## src/rtl/button_setpoint_ctrl.sv

```systemverilog
// Saturating setpoint register driven by debounced active-low up/down buttons.
// One step per press, auto-repeat after a hold delay, lockout on conflicting or disabled presses.
module button_setpoint_ctrl #(
  parameter int WIDTH         = 16,
  parameter int SP_MIN        = 0,
  parameter int SP_MAX        = 1000,
  parameter int SP_INIT       = 100,
  parameter int STEP          = 1,
  parameter int HOLD_CYCLES   = 25000000,
  parameter int REPEAT_CYCLES = 5000000
) (
  input  logic             i_clk,
  input  logic             i_reset,
  input  logic             i_enable,
  input  logic             i_btn_up,
  input  logic             i_btn_dn,
  output logic [WIDTH-1:0] o_setpoint,
  output logic             o_changed,
  output logic             o_at_min,
  output logic             o_at_max
);

  typedef enum logic [1:0] {IDLE, HOLD, REPEAT, LOCK} state_t;

  localparam logic [WIDTH:0]   MIN_X       = (WIDTH+1)'(SP_MIN);
  localparam logic [WIDTH:0]   MAX_X       = (WIDTH+1)'(SP_MAX);
  localparam logic [WIDTH:0]   STEP_X      = (WIDTH+1)'(STEP);
  localparam logic [WIDTH-1:0] INIT_W      = WIDTH'(SP_INIT);
  localparam logic [WIDTH-1:0] MIN_W       = WIDTH'(SP_MIN);
  localparam logic [WIDTH-1:0] MAX_W       = WIDTH'(SP_MAX);
  localparam logic [31:0]      HOLD_LAST   = 32'(HOLD_CYCLES - 1);
  localparam logic [31:0]      REPEAT_LAST = 32'(REPEAT_CYCLES - 1);

  state_t           state_q;
  logic [31:0]      cnt_q;
  logic             dir_up_q;
  logic [WIDTH-1:0] setpoint_q;
  logic             changed_q;

  logic             up_act, dn_act, active, other;
  logic [WIDTH:0]   sp_x, up_sum;
  logic [WIDTH-1:0] up_new, dn_new, idle_new, held_new;
  logic [31:0]      period_last;

  // Saturating arithmetic in WIDTH+1 bits so neither direction can wrap.
  always_comb begin
    sp_x   = {1'b0, setpoint_q};
    up_sum = sp_x + STEP_X;
    up_new = (up_sum > MAX_X) ? MAX_W : up_sum[WIDTH-1:0];
    dn_new = (sp_x < MIN_X + STEP_X) ? MIN_W : setpoint_q - STEP_X[WIDTH-1:0];
  end

  assign up_act      = ~i_btn_up;
  assign dn_act      = ~i_btn_dn;
  assign active      = dir_up_q ? up_act : dn_act;
  assign other       = dir_up_q ? dn_act : up_act;
  assign idle_new    = up_act ? up_new : dn_new;
  assign held_new    = dir_up_q ? up_new : dn_new;
  assign period_last = (state_q == HOLD) ? HOLD_LAST : REPEAT_LAST;

  always_ff @(posedge i_clk or negedge i_reset) begin
    if (!i_reset) begin
      state_q    <= LOCK;
      cnt_q      <= '0;
      dir_up_q   <= 1'b1;
      setpoint_q <= INIT_W;
      changed_q  <= 1'b0;
    end else begin
      changed_q <= 1'b0;
      case (state_q)
        IDLE: begin
          cnt_q <= '0;
          if (up_act && dn_act) begin
            state_q <= LOCK;
          end else if (up_act || dn_act) begin
            if (!i_enable) begin
              state_q <= LOCK;
            end else begin
              state_q    <= HOLD;
              dir_up_q   <= up_act;
              setpoint_q <= idle_new;
              changed_q  <= (idle_new != setpoint_q);
            end
          end
        end
        HOLD, REPEAT: begin
          // Release wins over a conflicting press so the next press starts from IDLE.
          if (!active) begin
            state_q <= IDLE;
            cnt_q   <= '0;
          end else if (other || !i_enable) begin
            state_q <= LOCK;
            cnt_q   <= '0;
          end else if (cnt_q == period_last) begin
            state_q    <= REPEAT;
            cnt_q      <= '0;
            setpoint_q <= held_new;
            changed_q  <= (held_new != setpoint_q);
          end else begin
            cnt_q <= cnt_q + 32'd1;
          end
        end
        default: begin
          cnt_q <= '0;
          if (!up_act && !dn_act) state_q <= IDLE;
        end
      endcase
    end
  end

  assign o_setpoint = setpoint_q;
  assign o_changed  = changed_q;
  assign o_at_min   = (setpoint_q == MIN_W);
  assign o_at_max   = (setpoint_q == MAX_W);

endmodule
```

## config.mk

```make
export PLATFORM = asap7
export DESIGN_NAME = button_setpoint_ctrl
export DESIGN_NICKNAME = d
export VERILOG_FILES = /design/src/rtl/button_setpoint_ctrl.sv
export SDC_FILE = /design/constraint.sdc
export NUM_CORES = 1
export LEC_CHECK = 0
export ABC_AREA = 0
export BUFFER_PORTS_ARGS = -buffer_cell BUFx2_ASAP7_75t_R
export CAP_MARGIN = 20
export CORE_ASPECT_RATIO = 1.25
export CORE_UTILIZATION = 50
export CORNER = BC
export DETAILED_ROUTE_END_ITERATION = 10
export PLACE_DENSITY_LB_ADDON = 0.1
export SYNTH_ARGS = -nofsm -noshare
export SYNTH_HDL_FRONTEND = slang
export SYNTH_SLANG_ARGS = --single-unit
```

## constraint.sdc

```tcl
# times in ps, capacitances in fF
create_clock -name i_clk -period 923 [get_ports i_clk]
set_input_delay 230.75 -clock i_clk [delete_from_list [all_inputs] [get_ports i_clk]]
set_output_delay 230.75 -clock i_clk [all_outputs]
set_load 1 [all_outputs]
```

Yosys cells after proc, flatten, opt, wreduce, memory -nomap -nowiden
Cells that the tools add are included.
{"block": "totals", "ff_bits": 52, "latchBits": 0, "mem_bits_rw": 0, "romBits": 0, "inputBits": 5, "output_inout_bits": 19, "word_cells": 73, "memories": 0}
{"block": "op_classes", "add_sub_neg": 3, "n_mul": 0, "div_mod_pow": 0, "magnitude_cmp": 2, "eq_ne": 14, "shift": 0, "muxes": 33, "bitwise": 3, "n_reduce_logical": 13}
{"op": "$mux W16", "count": 10}
{"op": "$mux W32", "count": 4}
{"op": "$add A32 B1 Y32 const B", "count": 1}
{"op": "$eq A32 B25 Y1", "count": 1}
{"op": "$ne A16 B16 Y1", "count": 2}
{"op": "$pmux W16 S2", "count": 1}
{"op": "$mux W25", "count": 1}
{"op": "$add A16 B1 Y17 const B", "count": 1}
{"op": "$gt A17 B10 Y1 const B", "count": 1}
{"op": "$eq A16 B10 Y1 const B", "count": 1}
{"op": "$logic_not A16 Y1", "count": 1}
{"op": "$lt A16 B1 Y1 const B", "count": 1}
{"op": "$sub A16 B1 Y16 const B", "count": 1}
{"op": "$mux W2", "count": 7}
{"op": "$ne A2 B2 Y1 const B", "count": 6}
{"op": "$mux W1", "count": 8}
{"op": "$reduce_and A7 Y1", "count": 1}
{"op": "$ne A4 B4 Y1 const B", "count": 1}
{"op": "$pmux W2 S2", "count": 1}
{"op": "$reduce_and A4 Y1", "count": 1}
{"op": "$ne A3 B3 Y1 const B", "count": 1}
{"op": "$not A1 Y1", "count": 3}
{"op": "$reduce_and A3 Y1", "count": 1}
{"op": "$reduce_bool A3 Y1", "count": 1}
{"op": "other kinds (9)", "count": 11}

Logic depth before layout (Yosys ltp)
Gate-level depths: netlist (run 1).
{"block": "depth", "ltp_word": 9, "mapped_depth": 11}

Least setup slack after synthesis (run 1)
Ideal clock, no wire load.
{"block": "synth_timing", "path_type": "input -> register", "start": "input i_btn_dn", "end": "register setpoint_q[11], in the netlist o_setpoint[11]", "setup_time_ps": 14.8, "arrival_time_ps": 403.5, "required_ps": 908.2, "path_slack_ps": 504.7, "path_stages": 9, "path_cell_list": "BUFx2 -> XOR2x2 -> AND2x2 -> AO21x1 -> AO31x2 -> AND2x2 -> BUFx2 -> AND3x1 -> AO21x1"}
{"block": "synth_between", "elab_chain_len": 5, "elab_cells_between_ends": 11, "cone_classes": "eq/ne: 4; mux: 2; bitwise: 1; reduce/logical: 4"}
{"item": "from (decl)", "line_no": "16", "source": "input logic i_btn_dn,"}
{"item": "$not A1 Y1 (*)", "line_no": "54", "source": "assign dn_act = ~i_btn_dn;"}
{"item": "$mux W1", "line_no": "56", "source": "assign other = dir_up_q ? dn_act : up_act;"}
{"item": "$logic_or A1 B1 Y1", "line_no": "91", "source": "end else if (other || !i_enable) begin"}
{"item": "$ne A2 B2 Y1 (no line)"}
{"item": "$reduce_and A7 Y1 (no line) (*)"}
{"item": "to (signal assigned)", "line_no": "81", "source": "setpoint_q <= idle_new;"}
{"item": "to (signal assigned)", "line_no": "97", "source": "setpoint_q <= held_new;"}
{"item": "to (decl)", "line_no": "37", "source": "logic [WIDTH-1:0] setpoint_q;"}
Mark *: on every way between the ends. The rest lies on a longest branch, timed or not.
A chain may end at the register's enable or synchronous reset.

Worst setup path in the final report (run 1)
{"block": "layout_timing", "start": "register setpoint_q[0], in the netlist o_setpoint[0]", "end": "output o_at_min"}
{"block": "layout_between", "elab_chain_len": 1}
{"item": "$logic_not A16 Y1", "line_no": "113", "source": "assign o_at_min = (setpoint_q == MIN_W);"}
{"item": "to (decl)", "line_no": "19", "source": "output logic o_at_min,"}
No other way between the ends.

==> results of run 1 <==
[critical path, cell delays in order, from the launching register on]
cell and delay (ps):
DFFASRHQNx1 87, AND5x1 65, AND2x2 35, NAND2x2 19, INVx3 14, BUFx2 19
[area by class of cell]
class                      instances  area, um2
sequential                        52       19.7
tap                               92       2.68
clock inverter                     2      0.408
fill                             722       55.6
inverter                          34       1.52
clock buffer                       6      0.744
timing repair buffer              23       1.68
tie                               52       2.27
multi-input combinational        371       38.8
[routing by layer]
metal | routed length, um | up-vias | share of wire [%]
M1 | - | 1815 | -
M2 | 441 | 2742 | 33
M3 | 777 | 285 | 57
M4 | 98 | 32 | 7.2
M5 | 37 | 0 | 2.7
M6 | 0 | 0 | 0
M7 | 0 | - | 0
[path summary, 6_finish.rpt]
path | start | cells after the start | end | slack [ps]
setup / recovery | o_setpoint[0] | 5 | o_at_min | 398
hold / removal | o_setpoint[15] | 1 | o_setpoint[15] | 46
setup reg to reg | o_setpoint[1] | 10 | o_changed | 525
hold reg to reg | o_setpoint[15] | 1 | o_setpoint[15] | 46
max in group asynchronous | i_reset | 1 | state_q[1] | 638
min in group asynchronous | i_reset | 1 | o_setpoint[10] | 218
[power by group]
group / internal (W) / switching [W] / leakage, nW / total [W]
clock: 0.0000223 / 0.0000312 / 0.768 / 0.0000535
sequential: 0.0000724 / 0.0000491 / 5.40 / 0.000121
combinational: 0.000145 / 0.000147 / 29.1 / 0.000292
[cell families after synthesis]
logic type	after synthesis	share of synthesized area, %
and+or+nand+nor	224	33.8
AOI/OAI and AO/OA	124	22.4
buffers and inverters	67	6.32
DFF	52	31.5
xor gates and xnor gates	23	5.90
other	1	0.0700
[cell usage after synthesis]
master	instances	area, um2
TIEHIx1	1	0.0437
AND3x1	45	3.94
OR5x1	12	1.40
AND4x2	1	0.117
XOR2x2	9	1.44
OAI22x1	5	0.729
OA211x2	17	1.98
NOR2x1	14	1.22
AO31x2	2	0.467
AND2x4	1	0.146
AO22x1	5	0.656
DFFASRHQNx1	52	19.7
AO32x1	6	0.700
AND5x1	6	0.700
AOI21x1	12	1.40
INVx1	33	1.44
AOI22x1	3	0.437
OAI21x1	13	1.52
AO221x1	4	0.583
AND2x2	26	2.27
BUFx3	2	0.175
INVx3	1	0.0729
AND4x1	14	1.43
OR2x2	16	1.40
OR4x1	11	1.12
NAND2x1	43	3.76
OR3x1	26	2.27
AO21x1	38	3.32
XNOR2x2	14	2.25
NAND2x2	1	0.146
BUFx2	31	2.26
OR4x2	2	0.233
AOI211x1	3	0.525
OA22x2	1	0.146
NAND3x1	3	0.481
OA21x2	15	1.53
NOR3x1	3	0.481
[sequential cells by signal, summed over array words and instances, names as in the netlist]
register	cells
o_changed	1
state_q	2
o_setpoint	16
cnt_q	32
dir_up_q	1
[stage by stage]
step | hold slack, ps | area [um2] | utilization [%]
5_1_grt | 48.4 | 67.8 | 55.0
3_3_place_gp | 44.9 | 66.7 | 54.0
3_5_place_dp | 45.8 | 66.7 | 54.0
4_1_cts | 46.5 | 67.8 | 55.0
2_1_floorplan | 43.1 | 64.7 | -
6_report | 46.1 | 67.8 | 55.0
==> impl_results.md, run 1 <==
* Largest net degree at the start of global routing at 53
* Setup Skew at 3.65 ps
* Critical Path RT at 692 ps
* CTS sink count at between 50 and 60
* Status: finished clean
* Final setup viols at 0
* GRT Max-Usage Layer: M3
* Vert. Die Dim at 14.5 um
* # diodes at 0
* PD cells at roughly 6900 nW/um2
* Gpl congestion at roughly 0.57
* Final hold viol count at 0
* Wire length per cell at 2.14 um
* Maximum VDD drop at between 2 and 2.5 mV
* Final period utilization at between 50% and 60%
* First-pass GRT wire length at ~2.2 mm
* Cell variety after synth at 37
* Nets@finish at 544
* Warnings, synthesis at 1
* Post-Route WL at between 1 and 1.5 mm
* Critical path peak fanout at 19
* Overflow after GRT at 0
* Via density at about 7.7
* Later-pin clock latency in the skew report at about 46 ps
* Fin crit period at ~520 ps
* Die area at 174 um2
* Non-filler cells, final at between 600 and 700
* Core box area at about 120 um2
* CTS Hold Buffers Added at 0
* Pre-Repair DR Iteration Count at 4
* #FFs+latches synth at 52
* Total negative slack at 0 ps
* Post-CTS Setup Bufs at 0
* CTS root buffer: BUFx4
* CP Class: reg -> out
* Clock buffer count from CTS at 5
* Clk pin slew, worst setup/hold paths at ~24 ps
* TritonCTS clock tree: done
* Pre-CTS setup slack at around 420 ps
* Slew Viols, Final at 0
* H-tree depth at 2
* Max frequency at between 1500 and 2000 MHz
* CTS max path bufs at 2
* # DRC at 0
* Dpl cells at between 600 and 700
* Area Growth Syn to Fin at 8.49%
* M3 Use GR at between 20% and 30%
* Total vias in the final route at ~4,900
* Sequential-to-total area share from yosys stat at 31.5%
* Slew margin rel. at a little over two fifths
* Worst setup EP type: output port
* Port bufs at 23
* Total Routing Usage GR at about a tenth
* Startpoint types: flop
* M2 Usage GRT at 18.9%
* DP Wirelength at ~980 um
* Post-synthesis cell count at ~490
* Worst Hold Class: reg -> reg
* Vias in the first global route at 4,389
* Leak at about 35 nW
* Mean Syn Cell Area at between 0.1 and 0.15 um2
* I/O Pins at 24
* Most frequent cells in the layout: DFFASRHQNx1 (52), TIEHIx1 (52), AND3x1 (45), NAND2x1 (43), AO21x1 (38)
* Routed Antenna Nets at 0
* Syn Std Cell Area at ~63 um2
* Site Rows at 46
* Actual slew at the worst max-slew pin at roughly 180 ps
* # Max-Cap Violations at 0
* Ratio of cells with drive above 1 in the final layout at 25.4%
* DRT iter0 DRCs at 77
* Data arrival, critical path at slightly below 300 ps
* Final WS setup at roughly 400 ps
* Die X at between 10 and 15 um
* RSZ-0062 raised after global routing: false
* Total chip power at between 0.0004 and 0.0005 W
* Post-CTS Resized at 0
* M4 Usage GRT at between 1 and 1.5%
* Initial core utilization at between 50 and 60%
No activity file was read; power rests on OpenSTA's default activity.
==> inputs of run 2 (changes only) <==
- clock period: 923 -> 520 ps (I/O delays scaled with it)
==> impl_results.md, run 2 (synthesis results as in run 1) <==
* Status: finished clean
* Post-Route WL at 1.37 mm
* I/O Pins at 24
* Max frequency at 2410 MHz
* Later-pin clock latency in the skew report at between 40 and 50 ps
* Nets@finish at around 550
* Clock buffer count from CTS at 5
* Slew Viols, Final at 0
* CTS max path bufs at 2
* Total negative slack at 0 ps
* Design Area, Final at 67.9 um2
* Leak at 35.3 nW
* DRT iter0 DRCs at between 100 and 150
* Final setup viols at 0
* Via density at 7.63
* H-tree depth at 2
* CTS root buffer: BUFx4
* Top reg by flops: cnt_q
* Pre-Repair DR Iteration Count at 4
* Initial core utilization at 50.7%
* M4 routed WL at roughly 86 um
* Critical path peak fanout at 19
* Worst Hold Class: reg -> reg
* Critical Path RT at around 400 ps
* Final hold slack at 46.1 ps
* M3 WL at about 780 um
* Die area at ~170 um2
* Routed Antenna Nets at 0
* Clk pin slew, worst setup/hold paths at 24 ps
* Final period utilization at about 80%
* Core box area at 123 um2
* Data arrival, critical path at between 200 and 300 ps
* FF-to-FF path depth at 10
* Post-CTS Setup Bufs at 0
* Overflow after GRT at 0
* Uppermost routed layer: M5
* Most frequent cells in the layout: DFFASRHQNx1 (52), TIEHIx1 (52), AND3x1 (45), NAND2x1 (43), AO21x1 (38)
* CP Class: reg -> out
* Largest net degree at the start of global routing at 53
* DP Wirelength at between 1 and 1.5 mm
* Vias in the first global route at 4,355
* M2 Routed Length at around 470 um
* Post-layout util at between 50% and 60%
* # Max-Cap Violations at 0
* Vert. Die Dim at about 15 um
* Final WS setup at roughly 110 ps
* Reg2Reg Setup Slack at between 100 and 150 ps
* Max reg flops at 32
* Ratio of cells with drive above 1 in the final layout at ~26%
* Pre-CTS setup slack at approximately 150 ps
* Total Routing Usage GR at a little under a tenth
* Hold Path End: o_setpoint[15]
* Fillers at slightly above 700
* Wire length per cell at 2.16 um
* Area Growth Syn to Fin at 8.61%
* # DRC at 0
* Final hold viol count at 0
* TritonCTS clock tree: done
* Startpoint types: flop
* CTS Hold Buffers Added at 0
* Setup Skew at slightly above 4 ps
* Total vias in the final route at between 4,000 and 5,000
* CTS sink count at 52
* Worst Hold Depth at 1
* Reg area at between 15 and 20 um2
* Site Rows at 46
* Gpl congestion at 0.569
* Worst setup EP type: output port
* Post-CTS Resized at 0
* Maximum VDD drop at approximately 3.6 mV
* PD cells at about 12,000 nW/um2
* Slew margin rel. at just under 40%
* End of the worst register-to-register path: o_changed
* # diodes at 0
* Port bufs at 23
* Die X at ~12 um
* First-pass GRT wire length at 2.15 mm
* Hold path startpoint: o_setpoint[15]
* Actual slew at the worst max-slew pin at 196 ps
* Fin crit period at 414 ps
* Worst r2r src: o_setpoint[1]
* RSZ-0062 raised after global routing: false
* Footprint of the multi-input gates at between 30 and 40 um2
* Area after DPL at between 60 and 70 um2
[run 2: worst max path at each step]
stage                        startpoint   endpoint  slack (ps)  cells past startpoint
after global placement    o_setpoint[1]  o_changed         155                     10
final                     o_setpoint[0]   o_at_min         106                      5
after detailed placement  o_setpoint[1]  o_changed         150                     10
after global routing      o_setpoint[0]   o_at_min          98                      5
after floorplan                cnt_q[0]  cnt_q[31]         190                      8
after CTS                 o_setpoint[0]   o_at_min         107                      5
[run 2: area by class of cell]
type,count,share of cell area [%]
inverter,34,2.23
sequential,52,29.0
tap,92,3.95
clock inverter,3,0.795
timing repair buffer,25,2.73
clock buffer,5,0.752
multi-input combinational,371,57.2
tie,52,3.35
[run 2: power by group]
part	internal (W)	switching, W
clock	0.0000288	0.0000564
combinational	0.000258	0.000277
sequential	0.000129	0.0000727
total	0.000415	0.000406
[run 2: routing by layer]
layer | track usage, % | up-vias
M5 | 2.37 | 0
M2 | 18.8 | 2712
M1 | - | 1819
M7 | 0 | -
M4 | 1.33 | 37
M6 | 0 | 0
M3 | 22.5 | 272
[run 2: through the flow]
step / std cells / power [W]
2_1_floorplan: 542 / 0.000679
3_3_place_gp: 626 / 0.000731
3_5_place_dp: 626 / 0.000733
4_1_cts: 634 / 0.000819
5_1_grt: 634 / 0.000848
6_report: 634 / 0.000821
[run 2: worst max-delay path, stage by stage, from the launching register on]
cell and delay, ps:
DFFASRHQNx1 86, AND5x1 63, AND2x2 34, NAND2x2 19
INVx3 14, BUFx2 18
